### config.mk
export PLATFORM = asap7
export DESIGN_NAME = ram_store_scheduler_flat
export DESIGN_NICKNAME = d
export VERILOG_FILES = /design/src/rtl/ram_store_scheduler_if.sv /design/src/rtl/ram_store_scheduler.sv /design/src/flat_wrapper.sv
export SDC_FILE = /design/constraint.sdc
export NUM_CORES = 1
export LEC_CHECK = 0
export ABC_AREA = 1
export BUFFER_PORTS_ARGS = -buffer_cell BUFx2_ASAP7_75t_R
export CAP_MARGIN = 5
export CORE_MARGIN = 2
export CORE_UTILIZATION = 36
export CORNER = BC
export DETAILED_ROUTE_END_ITERATION = 16
export GPL_TIMING_DRIVEN = 1
export PLACE_DENSITY = 0.63
export SLEW_MARGIN = 40
export SYNTH_ARGS = -nofsm -noshare
export SYNTH_HDL_FRONTEND = slang
export SYNTH_SLANG_ARGS = --single-unit
### constraint.sdc
# times in ps, capacitances in fF
create_clock -name clk -period 2290 [get_ports clk]
set_input_delay 458 -clock clk [delete_from_list [all_inputs] [get_ports clk]]
set_output_delay 458 -clock clk [all_outputs]
set_load 0.5 [all_outputs]
### src/rtl/ram_store_scheduler_if.sv
// Producer-side bus of the sensor RAM store scheduler: per-requester word posts,
// the HOLD/clear controls and the byte-wide RAM write port with status.
interface ram_store_scheduler_if #(
    parameter int NUM_REQ    = 11,
    parameter int ADDR_WIDTH = 9
);
    logic [NUM_REQ-1:0]            req;
    logic [NUM_REQ*32-1:0]         req_data;
    logic [NUM_REQ*ADDR_WIDTH-1:0] req_addr;
    logic [NUM_REQ*2-1:0]          req_len;
    logic                          hold;
    logic                          overrun_clear;
    logic                          write_en;
    logic [ADDR_WIDTH-1:0]         waddr;
    logic [7:0]                    wdata;
    logic                          busy;
    logic [NUM_REQ-1:0]            done;
    logic [NUM_REQ-1:0]            overrun;

    modport master (
        output req, req_data, req_addr, req_len, hold, overrun_clear,
        input  write_en, waddr, wdata, busy, done, overrun
    );

    modport slave (
        input  req, req_data, req_addr, req_len, hold, overrun_clear,
        output write_en, waddr, wdata, busy, done, overrun
    );
endinterface

### src/rtl/ram_store_scheduler.sv
// Round-robin arbiter that serialises posted 32-bit words into little-endian
// byte writes on the shared sensor RAM, one pending word held per requester.
module ram_store_scheduler #(
    parameter int NUM_REQ    = 11,
    parameter int ADDR_WIDTH = 9
) (
    input  logic                  clk,
    input  logic                  rst,
    ram_store_scheduler_if.slave  bus
);
    localparam int IDX_W = (NUM_REQ > 1) ? $clog2(NUM_REQ) : 1;

    typedef enum logic {IDLE, WRITE} state_t;

    state_t                  state_reg, state_next;
    logic [IDX_W-1:0]        last_grant_reg, grant_reg, winner, cand;
    logic                    found, start;
    logic [31:0]             burst_data_reg;
    logic [ADDR_WIDTH-1:0]   burst_addr_reg;
    logic [1:0]              burst_len_reg, idx_reg, idx_next;

    logic                    write_en_reg, write_en_next;
    logic [ADDR_WIDTH-1:0]   waddr_reg, waddr_next;
    logic [7:0]              wdata_reg, wdata_next;
    logic                    busy_reg, busy_next;
    logic [NUM_REQ-1:0]      done_reg, done_next;

    logic [NUM_REQ-1:0]      pending_vec, overrun_vec;
    logic [31:0]             data_hold [NUM_REQ];
    logic [ADDR_WIDTH-1:0]   addr_hold [NUM_REQ];
    logic [1:0]              len_hold  [NUM_REQ];

    // Per-requester holding registers; a re-post while still pending is an
    // overrun unless that requester is being granted on the same edge.
    for (genvar gi = 0; gi < NUM_REQ; gi++) begin : g_req
        logic [31:0]           data_reg;
        logic [ADDR_WIDTH-1:0] addr_reg;
        logic [1:0]            len_reg;
        logic                  pending_reg, overrun_reg, grant_i;

        assign grant_i = start && (winner == IDX_W'(gi));

        always_ff @(posedge clk or posedge rst) begin
            if (rst) begin
                data_reg    <= '0;
                addr_reg    <= '0;
                len_reg     <= '0;
                pending_reg <= 1'b0;
                overrun_reg <= 1'b0;
            end else begin
                if (bus.req[gi]) begin
                    data_reg    <= bus.req_data[32*gi +: 32];
                    addr_reg    <= bus.req_addr[ADDR_WIDTH*gi +: ADDR_WIDTH];
                    len_reg     <= bus.req_len[2*gi +: 2];
                    pending_reg <= 1'b1;
                end else if (grant_i) begin
                    pending_reg <= 1'b0;
                end
                if (bus.overrun_clear)
                    overrun_reg <= 1'b0;
                else if (bus.req[gi] && pending_reg && !grant_i)
                    overrun_reg <= 1'b1;
            end
        end

        assign pending_vec[gi] = pending_reg;
        assign overrun_vec[gi] = overrun_reg;
        assign data_hold[gi]   = data_reg;
        assign addr_hold[gi]   = addr_reg;
        assign len_hold[gi]    = len_reg;
    end

    // Scan from farthest to nearest so the requester closest after
    // last_grant is the last assignment and therefore wins.
    always_comb begin
        winner = '0;
        found  = 1'b0;
        cand   = '0;
        for (int k = NUM_REQ; k >= 1; k--) begin
            cand = IDX_W'((int'(last_grant_reg) + k) % NUM_REQ);
            if (pending_vec[cand]) begin
                winner = cand;
                found  = 1'b1;
            end
        end
    end

    always_ff @(posedge clk or posedge rst) begin
        if (rst)
            state_reg <= IDLE;
        else
            state_reg <= state_next;
    end

    always_comb begin
        state_next    = state_reg;
        idx_next      = idx_reg;
        start         = 1'b0;
        write_en_next = 1'b0;
        busy_next     = 1'b0;
        waddr_next    = waddr_reg;
        wdata_next    = wdata_reg;
        done_next     = '0;
        case (state_reg)
            IDLE: begin
                if (!bus.hold && found) begin
                    start         = 1'b1;
                    state_next    = WRITE;
                    idx_next      = 2'd0;
                    write_en_next = 1'b1;
                    busy_next     = 1'b1;
                    waddr_next    = addr_hold[winner];
                    wdata_next    = data_hold[winner][7:0];
                end
            end
            WRITE: begin
                if (idx_reg == burst_len_reg) begin
                    state_next = IDLE;
                    done_next  = NUM_REQ'(1) << grant_reg;
                end else begin
                    idx_next      = idx_reg + 2'd1;
                    write_en_next = 1'b1;
                    busy_next     = 1'b1;
                    waddr_next    = burst_addr_reg + ADDR_WIDTH'(idx_next);
                    wdata_next    = 8'(burst_data_reg >> {idx_next, 3'b000});
                end
            end
            default: state_next = IDLE;
        endcase
    end

    always_ff @(posedge clk or posedge rst) begin
        if (rst) begin
            last_grant_reg <= IDX_W'(NUM_REQ - 1);
            grant_reg      <= '0;
            burst_data_reg <= '0;
            burst_addr_reg <= '0;
            burst_len_reg  <= '0;
            idx_reg        <= '0;
            write_en_reg   <= 1'b0;
            waddr_reg      <= '0;
            wdata_reg      <= '0;
            busy_reg       <= 1'b0;
            done_reg       <= '0;
        end else begin
            idx_reg      <= idx_next;
            write_en_reg <= write_en_next;
            waddr_reg    <= waddr_next;
            wdata_reg    <= wdata_next;
            busy_reg     <= busy_next;
            done_reg     <= done_next;
            if (start) begin
                last_grant_reg <= winner;
                grant_reg      <= winner;
                burst_data_reg <= data_hold[winner];
                burst_addr_reg <= addr_hold[winner];
                burst_len_reg  <= len_hold[winner];
            end
        end
    end

    assign bus.write_en = write_en_reg;
    assign bus.waddr    = waddr_reg;
    assign bus.wdata    = wdata_reg;
    assign bus.busy     = busy_reg;
    assign bus.done     = done_reg;
    assign bus.overrun  = overrun_vec;
endmodule

### src/flat_wrapper.sv
// flat-port wrapper written by rule: the top's interface ports become plain ports
module ram_store_scheduler_flat 
#(
    parameter int NUM_REQ    = 11,
    parameter int ADDR_WIDTH = 9
)
  (clk, rst, bus_req, bus_req_data, bus_req_addr, bus_req_len, bus_hold, bus_overrun_clear, bus_write_en, bus_waddr, bus_wdata, bus_busy, bus_done, bus_overrun);
  ram_store_scheduler_if #(.NUM_REQ(NUM_REQ), .ADDR_WIDTH(ADDR_WIDTH)) bus_i ();
  input  logic clk;
  input  logic rst;
  input wire logic [$bits(bus_i.req)-1:0] bus_req;
  input wire logic [$bits(bus_i.req_data)-1:0] bus_req_data;
  input wire logic [$bits(bus_i.req_addr)-1:0] bus_req_addr;
  input wire logic [$bits(bus_i.req_len)-1:0] bus_req_len;
  input wire logic [$bits(bus_i.hold)-1:0] bus_hold;
  input wire logic [$bits(bus_i.overrun_clear)-1:0] bus_overrun_clear;
  output wire logic [$bits(bus_i.write_en)-1:0] bus_write_en;
  output wire logic [$bits(bus_i.waddr)-1:0] bus_waddr;
  output wire logic [$bits(bus_i.wdata)-1:0] bus_wdata;
  output wire logic [$bits(bus_i.busy)-1:0] bus_busy;
  output wire logic [$bits(bus_i.done)-1:0] bus_done;
  output wire logic [$bits(bus_i.overrun)-1:0] bus_overrun;
  assign bus_i.req = bus_req;
  assign bus_i.req_data = bus_req_data;
  assign bus_i.req_addr = bus_req_addr;
  assign bus_i.req_len = bus_req_len;
  assign bus_i.hold = bus_hold;
  assign bus_i.overrun_clear = bus_overrun_clear;
  assign bus_write_en = bus_i.write_en;
  assign bus_waddr = bus_i.waddr;
  assign bus_wdata = bus_i.wdata;
  assign bus_busy = bus_i.busy;
  assign bus_done = bus_i.done;
  assign bus_overrun = bus_i.overrun;
  ram_store_scheduler #(.NUM_REQ(NUM_REQ), .ADDR_WIDTH(ADDR_WIDTH)) u_core (.clk(clk), .rst(rst), .bus(bus_i));
endmodule
### asap7_excerpts/config.mk
# Some lines of asap7/config.mk
# A value set with ?= is a default, which the design's own settings replace.
export DONT_USE_CELLS          = *x1p*_ASAP7* *xp*_ASAP7*
export DONT_USE_CELLS          += SDF* ICG*
export IO_PLACER_H             ?= M4
export IO_PLACER_V             ?= M5
export MIN_ROUTING_LAYER       ?= M2
export MIN_CLK_ROUTING_LAYER   ?= M4
export MAX_ROUTING_LAYER       ?= M7
### asap7_excerpts/tech.lef
# Some lines of asap7/lef/asap7_tech_1x_201209.lef
LAYER M1
  TYPE ROUTING ;
  DIRECTION VERTICAL ;
  PITCH 0.036 ;
  WIDTH 0.018 ;
END M1
LAYER M2
  TYPE ROUTING ;
  DIRECTION HORIZONTAL ;
  WIDTH 0.018 ;
  PITCH 0.045 0.036 ;
END M2
LAYER M3
  TYPE ROUTING ;
  DIRECTION VERTICAL ;
  PITCH 0.036 ;
  WIDTH 0.018 ;
END M3
LAYER M4
  TYPE ROUTING ;
  DIRECTION HORIZONTAL ;
  PITCH 0.048 ;
  WIDTH 0.024 ;
END M4
LAYER M5
  TYPE ROUTING ;
  DIRECTION VERTICAL ;
  PITCH 0.048 ;
  WIDTH 0.024 ;
END M5
LAYER M6
  TYPE ROUTING ;
  DIRECTION HORIZONTAL ;
  PITCH 0.064 ;
  WIDTH 0.032 ;
END M6
LAYER M7
  TYPE ROUTING ;
  DIRECTION VERTICAL ;
  PITCH 0.064 ;
  WIDTH 0.032 ;
  TYPE ROUTING ;
  DIRECTION VERTICAL ;
END M7
# Some lines of asap7/lef/asap7sc7p5t_28_R_1x_220121a.lef
SITE asap7sc7p5t
  CLASS CORE ;
  SIZE 0.054 BY 0.270 ;
END asap7sc7p5t
### asap7_excerpts/setRC.tcl
# Some lines of asap7/setRC.tcl
# Resistance in kohm and capacitance in fF, per um of wire. Final timing uses extracted values instead.
set_layer_rc -layer M2 -resistance 4.62311E-02 -capacitance 1.84542E-01
set_layer_rc -layer M3 -resistance 3.63251E-02 -capacitance 1.53955E-01
set_layer_rc -layer M4 -resistance 2.03083E-02 -capacitance 1.89434E-01
set_layer_rc -layer M5 -resistance 1.93005E-02 -capacitance 1.71593E-01
set_layer_rc -layer M6 -resistance 1.18619E-02 -capacitance 1.76146E-01
set_layer_rc -layer M7 -resistance 1.25311E-02 -capacitance 1.47030E-01
set_wire_rc -signal -resistance 3.23151E-02 -capacitance 1.73323E-01
set_wire_rc -clock -resistance 5.13971E-02 -capacitance 1.44549E-01
### asap7_excerpts/cells.lib
/* Parts of the Liberty data used for synthesis and timing (excerpt, values as in the source).
   Cells: for some kinds of gate, the type with the most instances after synthesis (run 1). Some
   cells of the worst setup path after synthesis (run 1) are included. Some of that path's arcs have
   their delay table, in full. Of an arc's conditions, only those that set its delay on the path are
   kept. All files have the units and conditions of the first. Other cells, attributes and tables
   are omitted. */
/* asap7/lib/NLDM/asap7sc7p5t_AO_RVT_FF_nldm_211120.lib.gz */
library (asap7sc7p5t_AO_RVT_FF_nldm_211120) {
  delay_model : table_lookup;
  capacitive_load_unit (1,ff);
  leakage_power_unit : "1pW";
  time_unit : "1ps";
  voltage_unit : "1V";
  input_threshold_pct_fall : 50;
  input_threshold_pct_rise : 50;
  nom_temperature : 0;
  nom_voltage : 0.77;
  output_threshold_pct_fall : 50;
  output_threshold_pct_rise : 50;
  slew_lower_threshold_pct_fall : 10;
  slew_lower_threshold_pct_rise : 10;
  slew_upper_threshold_pct_fall : 90;
  slew_upper_threshold_pct_rise : 90;
  operating_conditions (PVT_0P77V_0C) {
    process : 1;
    temperature : 0;
    voltage : 0.77;
  }
  lu_table_template (delay_template_7x7_x1) {
    variable_1 : input_net_transition;
    variable_2 : total_output_net_capacitance;
  }
  cell (AO21x1_ASAP7_75t_R) {
    area : 0.08748;
    leakage_power () {
      value : 82.0151;
    }
    pin (Y) {
      direction : output;
      function : "(A1 * A2) + (B)";
      max_capacitance : 46.08;
      timing () {
        related_pin : "B";
        timing_sense : positive_unate;
        timing_type : combinational;
        when : "(!A1 * A2)";
        cell_fall (delay_template_7x7_x1) {
          index_1 ("5, 10, 20, 40, 80, 160, 320");
          index_2 ("0.72, 1.44, 2.88, 5.76, 11.52, 23.04, 46.08");
          values ( \
            "14.9859, 17.1689, 20.9613, 27.8794, 41.2786, 67.9014, 121.083", \
            "16.1007, 18.2854, 22.0666, 28.9953, 42.4014, 69.0261, 122.209", \
            "18.1893, 20.3957, 24.1997, 31.1317, 44.5267, 71.1549, 124.335", \
            "21.4145, 23.7052, 27.5874, 34.5734, 48.0512, 74.688, 127.859", \
            "26.231, 28.6314, 32.6428, 39.769, 53.2913, 80.0352, 133.199", \
            "33.7709, 36.3984, 40.5847, 47.8101, 61.3779, 88.0961, 141.433", \
            "45.2899, 48.1824, 52.787, 60.49, 74.245, 101.124, 154.347" \
          );
        }
      }
    }
    pin (A1) {
      direction : input;
      capacitance : 0.620008;
    }
    pin (A2) {
      direction : input;
      capacitance : 0.634173;
    }
    pin (B) {
      direction : input;
      capacitance : 0.634463;
    }
  }
}
/* asap7/lib/NLDM/asap7sc7p5t_INVBUF_RVT_FF_nldm_220122.lib.gz */
library (asap7sc7p5t_INVBUF_RVT_FF_nldm_211120) {
  lu_table_template (delay_template_7x7_x1) {
    variable_1 : input_net_transition;
    variable_2 : total_output_net_capacitance;
  }
  cell (BUFx2_ASAP7_75t_R) {
    area : 0.0729;
    pin (Y) {
      direction : output;
      function : "A";
      max_capacitance : 92.16;
      timing () {
        related_pin : "A";
        timing_sense : positive_unate;
        timing_type : combinational;
        cell_fall (delay_template_7x7_x1) {
          index_1 ("5, 10, 20, 40, 80, 160, 320");
          index_2 ("1.44, 2.88, 5.76, 11.52, 23.04, 46.08, 92.16");
          values ( \
            "13.3951, 15.6055, 19.421, 26.363, 39.8217, 66.6058, 120.096", \
            "15.033, 17.2451, 21.0313, 27.9712, 41.4448, 68.2199, 121.71", \
            "18.1586, 20.3794, 24.1683, 31.066, 44.5322, 71.325, 124.821", \
            "22.9131, 25.2633, 29.1814, 36.1697, 49.6531, 76.4239, 129.922", \
            "29.5341, 32.0679, 36.0939, 43.2757, 56.7233, 83.4518, 136.725", \
            "38.7051, 41.5085, 45.8997, 53.2235, 66.7106, 93.3994, 146.873", \
            "51.8613, 55.0698, 59.9474, 67.7138, 81.4166, 108.192, 161.789" \
          );
        }
      }
    }
    pin (A) {
      direction : input;
      capacitance : 0.577042;
    }
  }
  cell (INVx1_ASAP7_75t_R) {
    area : 0.04374;
    pin (Y) {
      direction : output;
      function : "!A";
      max_capacitance : 46.08;
      timing () {
        related_pin : "A";
        timing_sense : negative_unate;
        timing_type : combinational;
        cell_rise (delay_template_7x7_x1) {
          index_1 ("5, 10, 20, 40, 80, 160, 320");
          index_2 ("0.72, 1.44, 2.88, 5.76, 11.52, 23.04, 46.08");
          values ( \
            "5.14806, 7.10554, 10.9386, 18.4988, 33.611, 63.8098, 124.057", \
            "6.61307, 8.77241, 12.5882, 20.1878, 35.2695, 65.3812, 125.717", \
            "8.68634, 11.5546, 16.0743, 23.6779, 38.7117, 68.7532, 129.057", \
            "11.5826, 15.3862, 21.4407, 30.6086, 45.8807, 76.0423, 136.01", \
            "15.5679, 20.7902, 28.861, 41.2033, 59.6935, 89.9615, 149.886", \
            "21.3729, 28.3053, 39.0587, 55.8996, 80.5968, 117.616, 178.899", \
            "30.1036, 39.2435, 53.6985, 75.924, 109.691, 159.007, 233.942" \
          );
        }
      }
    }
    pin (A) {
      direction : input;
      capacitance : 0.683716;
    }
  }
}
/* asap7/lib/NLDM/asap7sc7p5t_SIMPLE_RVT_FF_nldm_211120.lib.gz */
library (asap7sc7p5t_SIMPLE_RVT_FF_nldm_250407) {
  cell (NOR2x1_ASAP7_75t_R) {
    area : 0.08748;
    cell_leakage_power : 45.8729;
    leakage_power () {
      value : 45.8729;
    }
    pin (Y) {
      direction : output;
      function : "(!A * !B)";
      max_capacitance : 46.08;
    }
    pin (A) {
      direction : input;
      capacitance : 1.08944;
    }
    pin (B) {
      direction : input;
      capacitance : 1.10419;
    }
  }
}
/* asap7/lib/NLDM/asap7sc7p5t_SEQ_RVT_FF_nldm_220123.lib */
library (asap7sc7p5t_SEQ_RVT_FF_nldm_220123) {
  cell (DFFASRHQNx1_ASAP7_75t_R) {
    area : 0.37908;
    leakage_power () {
      value : 190.671;
    }
    pin (QN) {
      direction : output;
      function : "IQN";
      max_capacitance : 46.08;
    }
    pin (CLK) {
      direction : input;
      capacitance : 0.503152;
    }
    pin (D) {
      direction : input;
      capacitance : 0.623429;
    }
    pin (RESETN) {
      direction : input;
      capacitance : 0.802909;
    }
    pin (SETN) {
      direction : input;
      capacitance : 1.16446;
    }
    ff (IQN,IQNN) {
      clear : "!SETN";
      clocked_on : "CLK";
      next_state : "!D";
      preset : "!RESETN";
    }
  }
}
**After elaboration in Yosys (flattened, before gate mapping)**

Cells that the tools add are included.

- Logic and storage cells: 300
- Register bits: 577
- Input bits: 488
- Memories kept: 0
- Bits in read-only memories: 0
- Output and inout port bits: 41
- RAM bits: 0
- Latch bits: 0

- Multiply operators: 0
- Divide/modulo/power cells: 11
- Shifts and indexed selects: 2
- $lt $le $gt $ge: 12
- Reduce and logical (&&, ||, !) cells: 70
- Mux-type cells: 112
- Bitwise gates (word level): 2
- Equality and inequality tests: 13
- Add/subtract/negate cells: 13

Operators with widths:

| kind | count |
|---|---|
| modulo 32 x 5 -> 32 bit, second input constant | 11 |
| binary-select mux 32 bit (select 4 bit) | 1 |
| 2-to-1 mux 1 bit | 69 |
| 2-to-1 mux 32 bit | 2 |
| less-than comparator 4 x 5 -> 1 bit, second input constant | 11 |
| binary-select mux 1 bit (select 4 bit) | 11 |
| 2-to-1 mux 4 bit | 11 |
| nonzero test 2 bit | 22 |
| binary-select mux 9 bit (select 4 bit) | 1 |
| 2-to-1 mux 9 bit | 4 |
| logical AND 1 bit | 34 |
| >> shifter 32 x 5 -> 8 bit | 1 |
| 2-to-1 mux 11 bit | 2 |
| adder 4 x 3 -> 5 bit, second input constant | 4 |
| adder 4 x 4 -> 5 bit, second input constant | 4 |
| one-hot mux 9 bit (2 select lines) | 1 |
| equality test 4 x 3 -> 1 bit, second input constant | 4 |
| 2-to-1 mux 8 bit | 2 |
| one-hot mux 8 bit (2 select lines) | 1 |
| equality test 4 bit, second input constant | 3 |
| logical NOT 1 bit | 12 |
| left shift 1 x 4 -> 11 bit, first input constant | 1 |
| adder 4 x 2 -> 5 bit, second input constant | 2 |
| adder 9 x 2 -> 9 bit | 1 |
| other kinds (16) | 20 |

**Logic depth before layout (Yosys ltp)**

Gate-level depths: netlist (run 1).

- Depth after elaboration: 23
- Depth in mapped cells: 28
- Gate-level depth less buffers: 24

**Worst setup path after synthesis (run 1)**

OpenSTA, ideal clock, no wires.

- Path kind: in2reg
- Start: input bus_hold
- End: register u_core.waddr_reg[1] (netlist: u_core.bus.waddr[1])
- Buffers on the path: 1
- Stages: 7
- Arrival: 574.5 ps
- Slack: 1700.4 ps
- Library setup time: 15.1 ps
- Data required time: 2274.9 ps
- Cells stage by stage: NOR2x1 > NAND2x1 > INVx1 > NOR2x1 > BUFx2 > AO21x1 > OAI21x1

- Longest elaborated chain between the ends: 4

RTL lines:

| what | RTL line | RTL |
|---|---|---|
| start, declared | flat_wrapper.sv:15 | `input wire logic [$bits(bus_i.hold)-1:0] bus_hold;` |
| logical NOT 1 bit | ram_store_scheduler.sv:106 | `if (!bus.hold && found) begin` |
| logical AND 1 bit | ram_store_scheduler.sv:106 |  |
| inequality test 2 x 1 -> 1 bit (no line) | - |  |
| AND reduction 2 bit (no line) | - |  |
| end signal, assigned | ram_store_scheduler.sv:148 | `waddr_reg <= waddr_next;` |
| end, declared | ram_store_scheduler.sv:23 | `logic [ADDR_WIDTH-1:0] waddr_reg, waddr_next;` |

No other way between the ends.
A chain may end at the register's enable or synchronous reset.

**Worst setup path after layout (run 1)**

- Start: register u_core.last_grant_reg[3]
- End: register u_core.burst_data_reg[14]

- Longest elaborated chain between the ends: 19
- Elaborated cells on any way between the ends: 73
- Those cells by class: add/sub (11); div (11); mux (49); bitwise (1); reduce/logical (1)

RTL lines:

| what | RTL line | RTL |
|---|---|---|
| start, declared | ram_store_scheduler.sv:16 | `logic [IDX_W-1:0] last_grant_reg, grant_reg, winner, cand;` |
| start signal, assigned | ram_store_scheduler.sv:134 | `last_grant_reg <= IDX_W'(NUM_REQ - 1);` |
| start signal, assigned | ram_store_scheduler.sv:153 | `last_grant_reg <= winner;` |
| adder 4 x 4 -> 5 bit | ram_store_scheduler.sv:80 | `cand = IDX_W'((int'(last_grant_reg) + k) % NUM_REQ);` |
| modulo 32 x 5 -> 32 bit | ram_store_scheduler.sv:80 |  |
| binary-select mux 1 bit (select 4 bit) | ram_store_scheduler.sv:81 | `if (pending_vec[cand]) begin` |
| 2-to-1 mux 1 bit (not written as such) | ram_store_scheduler.sv:81 |  |
| 2-to-1 mux 4 bit (11 in a row) | ram_store_scheduler.sv:81 |  |
| NOT 4 -> 5 bit (not written as such) | ram_store_scheduler.sv:155 | `burst_data_reg <= data_hold[winner];` |
| binary-select mux 32 bit (select 4 bit) | ram_store_scheduler.sv:155 |  |
| 2-to-1 mux 32 bit (2 in a row) | - |  |
| end signal, assigned | ram_store_scheduler.sv:155 |  |
| end, declared | ram_store_scheduler.sv:18 | `logic [31:0] burst_data_reg;` |

Several ways; a longest one is shown, not always the timed one. The select of a mux whose other input is x is not followed.

**The excerpt's cells in the synthesized netlist (run 1)**

Instances and area:

| cell | count | total area (um2) |
|---|---|---|
| NOR2x1 | 661 | 57.824 |
| AO21x1 | 637 | 55.725 |
| DFFASRHQNx1 | 575 | 217.971 |
| INVx1 | 337 | 14.740 |
| BUFx2 | 197 | 14.361 |
| types not in the excerpt (35) | 1224 | 132.838 |
| total | 3631 | 493.460 |

**Worst setup path after synthesis (run 1), arc by arc**

OpenSTA, ideal clock, no wires.

- Path kind: in2reg
- Input arrival: 458.0 ps

Arcs:

| cell | pins | edge in and out | slew at the input (ps) | fanout | load (fF) | arc delay (ps) |
|---|---|---|---|---|---|---|
| NOR2x1 | A->Y | fall->rise | 0.0 | 1 | 1.08 | 6.6 |
| NAND2x1 | A->Y | rise->fall | 16.4 | 9 | 6.32 | 19.4 |
| INVx1 | A->Y | fall->rise | 31.3 | 2 | 1.80 | 15.0 |
| NOR2x1 | B->Y | rise->fall | 18.5 | 6 | 4.16 | 18.2 |
| BUFx2 | A->Y | fall->fall | 24.9 | 10 | 8.09 | 28.2 |
| AO21x1 | B->Y | fall->fall | 23.2 | 1 | 1.22 | 20.3 |
| OAI21x1 | A1->Y | fall->rise | 9.9 | 1 | 0.62 | 8.8 |

- Arrival: 574.5 ps
- Data required time: 2274.9 ps
- Slack: 1700.4 ps

==> results.json, run 1 <==
{
  "hp-class": "reg2reg",
  "gp_congestion": 0.592,
  "fin_tns_setup_ps": 0,
  "cts_hold_buf": 0,
  "wl_m4_um": 1670,
  "synth_ff_type": "DFFASRHQNx1",
  "rsz0062_at_grt": "no",
  "synthCells": 3631,
  "fin_skew_ps": 9.54,
  "die_w_um": 41.0,
  "syn_to_final_growth_pct": 15.9,
  "cts_tree": "built",
  "synth_area_um2": 493,
  "grt_pass1_vias": 31800,
  "dieArea_um2": 1680,
  "cts_buffers": 34,
  "io_pins": 529,
  "die_h_um": 41.0,
  "yosysSeqAreaShare": 0.442,
  "via_count": 36000,
  "coreArea_um2": 1360,
  "slew_headroom": 0.391,
  "overflow": 0,
  "wirelength_m2_um": 5140,
  "num_rows": 136,
  "firstDrtPassIters": 5,
  "worstSetupPathType": "reg2reg",
  "drc": 0,
  "clockBufferDepth": 3,
  "cts_resized": 0,
  "outcome": "complete, no violations",
  "start_util": 0.364,
  "drv_cap": 0,
  "cts_setup_buffers": 0,
  "report.final.hold_viol_count": 0,
  "dp_hpwl_um": 11000,
  "clk_pin_slew_ps": 14,
  "grt_pass1_wl_um": 20700,
  "worst_setup_path_end_kind": "flip-flop",
  "largest_reg_flops": 352,
  "worstPathMaxFanout": 48,
  "async_flop_share": 1.00,
  "setup_viol": 0,
  "avgRoutedWirePerCell_um": 2.94,
  "syn_area_per_cell_um2": 0.136,
  "drive_gt1_frac": 0.189,
  "portBuffers": 528,
  "timing.final.crit_share": 0.348,
  "drtIter0Drc": 753,
  "clk_latency_ps": 79,
  "ant_nets": 0,
  "worstPathRequired_ps": 2347,
  "wl_m3_um": 6840,
  "htreeDepth": 2,
  "critPathMaxStageDelay_ps": 88,
  "ys_seq_elements": 575,
  "drt_wl_total_um": 14500,
  "synth_warnings": 1,
  "cpMaxStageDelayCell": "DFFASRHQNx1",
  "worst_slew_pin_slew_ps": 195,
  "antenna_cells": 0,
  "grt_start_max_net_pins": 112,
  "vias_per_cell": 7.28,
  "grt_usage": 0.101,
  "cp.arrival_ps": 855,
  "numClockSinks": 575,
  "min_period_ps": 798,
  "nets": 5063,
  "synth_cell_type_count": 40,
  "root_buffer": "BUFx8",
  "max_clock_freq_mhz": 1250,
  "critPathLaunchType": "flip-flop",
  "finalMaxSlewViolations": 0
}
## layout by cell type, fill, tap and decap left out, types with 4 or more instances in the layout
cell          netlist  layout
NOR2x1            661     659
AO21x1            637     637
DFFASRHQNx1       575     575
TIEHIx1             1     575
BUFx2             197     535
INVx1             337     335
OAI21x1           308     308
NAND2x1           275     274
AOI21x1           273     273
AND2x2             84      84
OA21x2             72      72
BUFx16f             0      53
AND3x1             27      27
BUFx3              31      27
OR2x2              18      18
NAND3x1            17      17
NOR3x1             13      13
BUFx6f             17      11
INVx2               9      10
OAI22x1            10      10
XOR2x2              9       9
BUFx8               0       9
OR4x1               7       7
AO22x1              7       7
NOR2x2              3       5
AOI211x1            5       5
OA22x2              5       5
BUFx12              0       5
XNOR2x2             4       4
CKINVDCx6p67        0       4
## stage by stage
step / cells / setup WS, ps / area (µm²) / hold WS, ps / utilization
after floorplan: 4205 / 351 / 519 / 35.7 / -
after global placement: 4851 / 1500 / 549 / 38.0 / 0.405
after detailed placement: 4859 / 1548 / 551 / 37.9 / 0.406
after CTS: 4920 / 1567 / 566 / 38.5 / 0.417
after global routing: 4940 / 1474 / 572 / 39.0 / 0.422
final: 4940 / 1492 / 572 / 38.0 / 0.422
## area by class of cell
cell class | instances | area (µm²)
Tie cell | 575 | 25.2
Fill cell | 6997 | 784
Multi-Input combinational cell | 2449 | 238
Timing Repair Buffer | 592 | 50.7
Clock buffer | 49 | 12.3
Inverter | 347 | 15.4
Clock inverter | 12 | 2.49
Sequential cell | 575 | 218
Tap cell | 341 | 9.94
## critical path, delay by kind of cell (launching register included)
family                 cells  cell delay [ps]
buffers and inverters      8              275
AOI/OAI and AO/OA         13              199
and+or+nand+nor            6              110
DFF                        1               88
## metal layers
layer	share of wire	vias to the layer above	track usage
M5	0.059	10	0.0342
M4	0.12	456	0.0367
M6	0.00076	0	0.000691
M7	0	-	0.0000331
M3	0.47	2218	0.199
M1	-	13100	-
M2	0.35	20200	0.225
## final timing paths
check	depth (start not counted)	slack, ps	to	start
worst max-delay path	27	1492	u_core.burst_data_reg[14]	u_core.last_grant_reg[3]
worst min-delay path	1	38	u_core.burst_addr_reg[7]	u_core.burst_addr_reg[7]
worst max register to register	27	1492	u_core.burst_data_reg[14]	u_core.last_grant_reg[3]
worst min register to register	1	38	u_core.burst_addr_reg[7]	u_core.burst_addr_reg[7]
max in group asynchronous	5	1649	u_core.g_req[0].data_reg[26]	rst
min in group asynchronous	2	391	u_core.g_req[3].data_reg[5]	rst
## kinds of logic (layout without fill, tap and decap cells)
logic type	after synthesis	in the layout	share of synthesized area
compound gates	1322	1322	0.275
simple gates	1113	1113	0.203
buf+inv	606	1000	0.0760
flops	575	575	0.442
xor+xnor	13	13	0.00423
fa+ha+maj	1	1	0.000414
other cells	1	575	0.0000886
## Yosys cell counts (all sizes together) (13+ instances only)
library cell | number | area, µm²
AOI21 | 273 | 31.8
NAND2 | 276 | 24.2
AND2 | 84 | 7.35
OA21 | 72 | 7.35
INV | 347 | 15.3
NAND3 | 17 | 2.73
NOR3 | 13 | 2.08
BUF | 259 | 22.2
AO21 | 637 | 55.7
AND3 | 27 | 2.36
OAI21 | 308 | 35.9
NOR2 | 664 | 58.3
DFFASRHQN | 575 | 218
OR2 | 18 | 1.57
Power of run 1 is not shown: default switching activity piles up to over one toggle a cycle in this logic, so the estimate is an artifact.
==> inputs of run 2 (changes only) <==
ABC_AREA = 0   (was 1)
PLACE_DENSITY = 0.65   (was 0.63)
clock period = 680 ps   (was 2290 ps; I/O delays follow)
==> run 2 against run 1 <==
Against the previous run: register-to-register slack worse by 1500 ps; count of clock-buffer cells in the layout is 1 higher; final area is 1.4% lower; utilization hardly changed.
==> results.json, run 2 <==
{
  "synth_area_um2": 487,
  "worstSetupPathType": "reg2reg",
  "coreArea_um2": 1340,
  "cts_buffers": 34,
  "yosysMostFrequentCell": "NAND2x1",
  "firstDrtPassIters": 7,
  "grt_pass1_vias": 32200,
  "syn_area_per_cell_um2": 0.147,
  "nFillCells": 6600,
  "ys_seq_elements": 575,
  "avgRoutedWirePerCell_um": 3.88,
  "crit_chain": "INVx1 -> OR3x1 -> OA211x2 -> OA22x2 -> AOI211x1 -> NOR2x1 -> NOR2x1 -> OR3x1 -> OAI22x1 -> OR4x1 -> BUFx6f -> OAI21x1 -> OA31x2",
  "finalMaxSlewViolations": 0,
  "max_clock_freq_mhz": 1560,
  "yosysSeqAreaShare": 0.447,
  "cp.arrival_ps": 701,
  "grt_start_max_net_pins": 138,
  "fin_tns_setup_ps": 0,
  "worstPathRequired_ps": 739,
  "clk_pin_slew_ps": 13,
  "dp_hpwl_um": 14100,
  "vias_per_cell": 8.39,
  "synth_ff_type": "DFFASRHQNx1",
  "worst_setup_path_end_kind": "flip-flop",
  "critPathLaunchType": "flip-flop",
  "num_rows": 135,
  "root_buffer": "BUFx8",
  "clockBufferDepth": 3,
  "worstPathMaxFanout": 33,
  "slew_headroom": 0.354,
  "antenna_cells": 0,
  "min_period_ps": 641,
  "drive_gt1_frac": 0.358,
  "largest_reg_flops": 352,
  "post-synth-top-area-fraction": 0.447,
  "cts_tree": "built",
  "synthCells": 3309,
  "overflow": 0,
  "cts_resized": 0,
  "synth_cell_type_count": 50,
  "synth_largest_area_cell": "DFFASRHQNx1",
  "die_w_um": 40.8,
  "synth_area_leaders": "DFFASRHQNx1 45%, OA21x2 13%, NAND2x1 12%",
  "outcome": "complete, no violations",
  "ant_nets": 0,
  "portBuffers": 528,
  "reg2reg_depth": 13,
  "htreeDepth": 2,
  "start_util": 0.364,
  "report.final.hold_viol_count": 0,
  "cts_hold_buf": 0,
  "hp-class": "reg2reg",
  "drtIter0Drc": 1231,
  "setup_viol": 0,
  "dieArea_um2": 1660,
  "gp_congestion": 0.666,
  "drv_cap": 0,
  "grt_pass1_wl_um": 24000,
  "syn_to_final_growth_pct": 15.8,
  "grt_usage": 0.123,
  "clk_latency_ps": 80,
  "die_h_um": 40.8,
  "synth_warnings": 1,
  "final_cell_area_um2": 564,
  "nets": 4715,
  "synth_common_cells": "642 x NAND2x1, 620 x OA21x2, 575 x DFFASRHQNx1",
  "async_flop_share": 1.00,
  "io_pins": 529,
  "numClockSinks": 575,
  "drc": 0,
  "final_cell_mix": "641 x NAND2x1, 620 x OA21x2, 575 x DFFASRHQNx1, 575 x TIEHIx1, 530 x BUFx2",
  "layout_commonest_cell": "NAND2x1",
  "drt_wl_total_um": 17800,
  "fin_skew_ps": 9.65,
  "worst_slew_pin_slew_ps": 207,
  "cts_setup_buffers": 0,
  "critPathMaxStageDelay_ps": 79,
  "via_count": 38500,
  "timing.final.crit_share": 0.943,
  "cpMaxStageDelayCell": "INVx1",
  "hold_depth": 1,
  "rsz0062_at_grt": "no",
  "dpl_cell_area_um2": 546
}
[run 2: cell count changes after synthesis, sizes merged, moves of 51 or more]
| cell | previous run | this run |
|---|---|---|
| OA211 | 2 | 53 |
| AO21 | 637 | 133 |
| NAND2 | 276 | 646 |
| OR3 | 3 | 130 |
| AOI211 | 5 | 100 |
| NOR2 | 664 | 29 |
| OA21 | 72 | 620 |
| INV | 347 | 174 |
| AOI21 | 273 | 29 |
| AND3 | 27 | 91 |
| OAI21 | 308 | 104 |
[run 2: path summary, 6_finish.rpt]
kind / start / endpoint / slack (ps)
max: u_core.grant_reg[2] / u_core.burst_data_reg[20] / 39
max in group asynchronous: rst / u_core.g_req[7].addr_reg[5] / 420
min reg2reg: u_core.burst_data_reg[31] / u_core.burst_data_reg[31] / 39
min in group asynchronous: rst / u_core.bus.done[0] / 72
max reg2reg: u_core.grant_reg[2] / u_core.burst_data_reg[20] / 39
min: u_core.burst_data_reg[31] / u_core.burst_data_reg[31] / 39
[run 2: final cells by class]
cell class	count	area [µm²]	share of cell area
inverters	174	7.98	0.0141
tie cells	575	25.2	0.0446
repair buffers	593	49.0	0.0868
well taps	338	9.86	0.0175
multi-input cells	2273	239	0.423
clock buffers	50	13.1	0.0232
flip-flops and latches	575	218	0.386
clock inverters	11	2.33	0.00413
[run 2: critical path: cells and delay by family (launching register included)]
kind                   cells  cell delay, ps
and+or+nand+nor            5             206
AOI/OAI and AO/OA          6             187
buffers and inverters      2             107
DFF                        1              76
[run 2: layer usage]
metal | GRT usage | routed length [µm] | share of wire | vias to the layer above
M6 | 0.00418 | 75 | 0.0042 | 4
M7 | 0 | 0 | 0 | -
M1 | - | - | - | 12700
M3 | 0.241 | 8320 | 0.47 | 3469
M5 | 0.0421 | 1030 | 0.058 | 32
M4 | 0.0652 | 2840 | 0.16 | 564
M2 | 0.254 | 5520 | 0.31 | 21700
[run 2: metrics by stage]
step / hold WS [ps] / util / std cells / setup WS, ps
after global placement: 37.7 / 0.406 / 4510 / 81.6
after detailed placement: 38.2 / 0.408 / 4518 / 73.6
after global routing: 40.5 / 0.422 / 4589 / 40.5
final: 38.5 / 0.422 / 4589 / 38.6
after CTS: 38.3 / 0.419 / 4579 / 68.9
after floorplan: 36.5 / - / 3883 / 42.7
[run 2: cell families after synthesis]
family,synth area share
flip-flops,0.447
other,0.0000898
AND/OR/NAND/NOR,0.197
buffers and inverters,0.0622
XOR/XNOR,0.00560
AO/OA/AOI/OAI,0.288
adder cells (fa/ha/maj),0.000419
Power of run 2 is left out for the same reason.
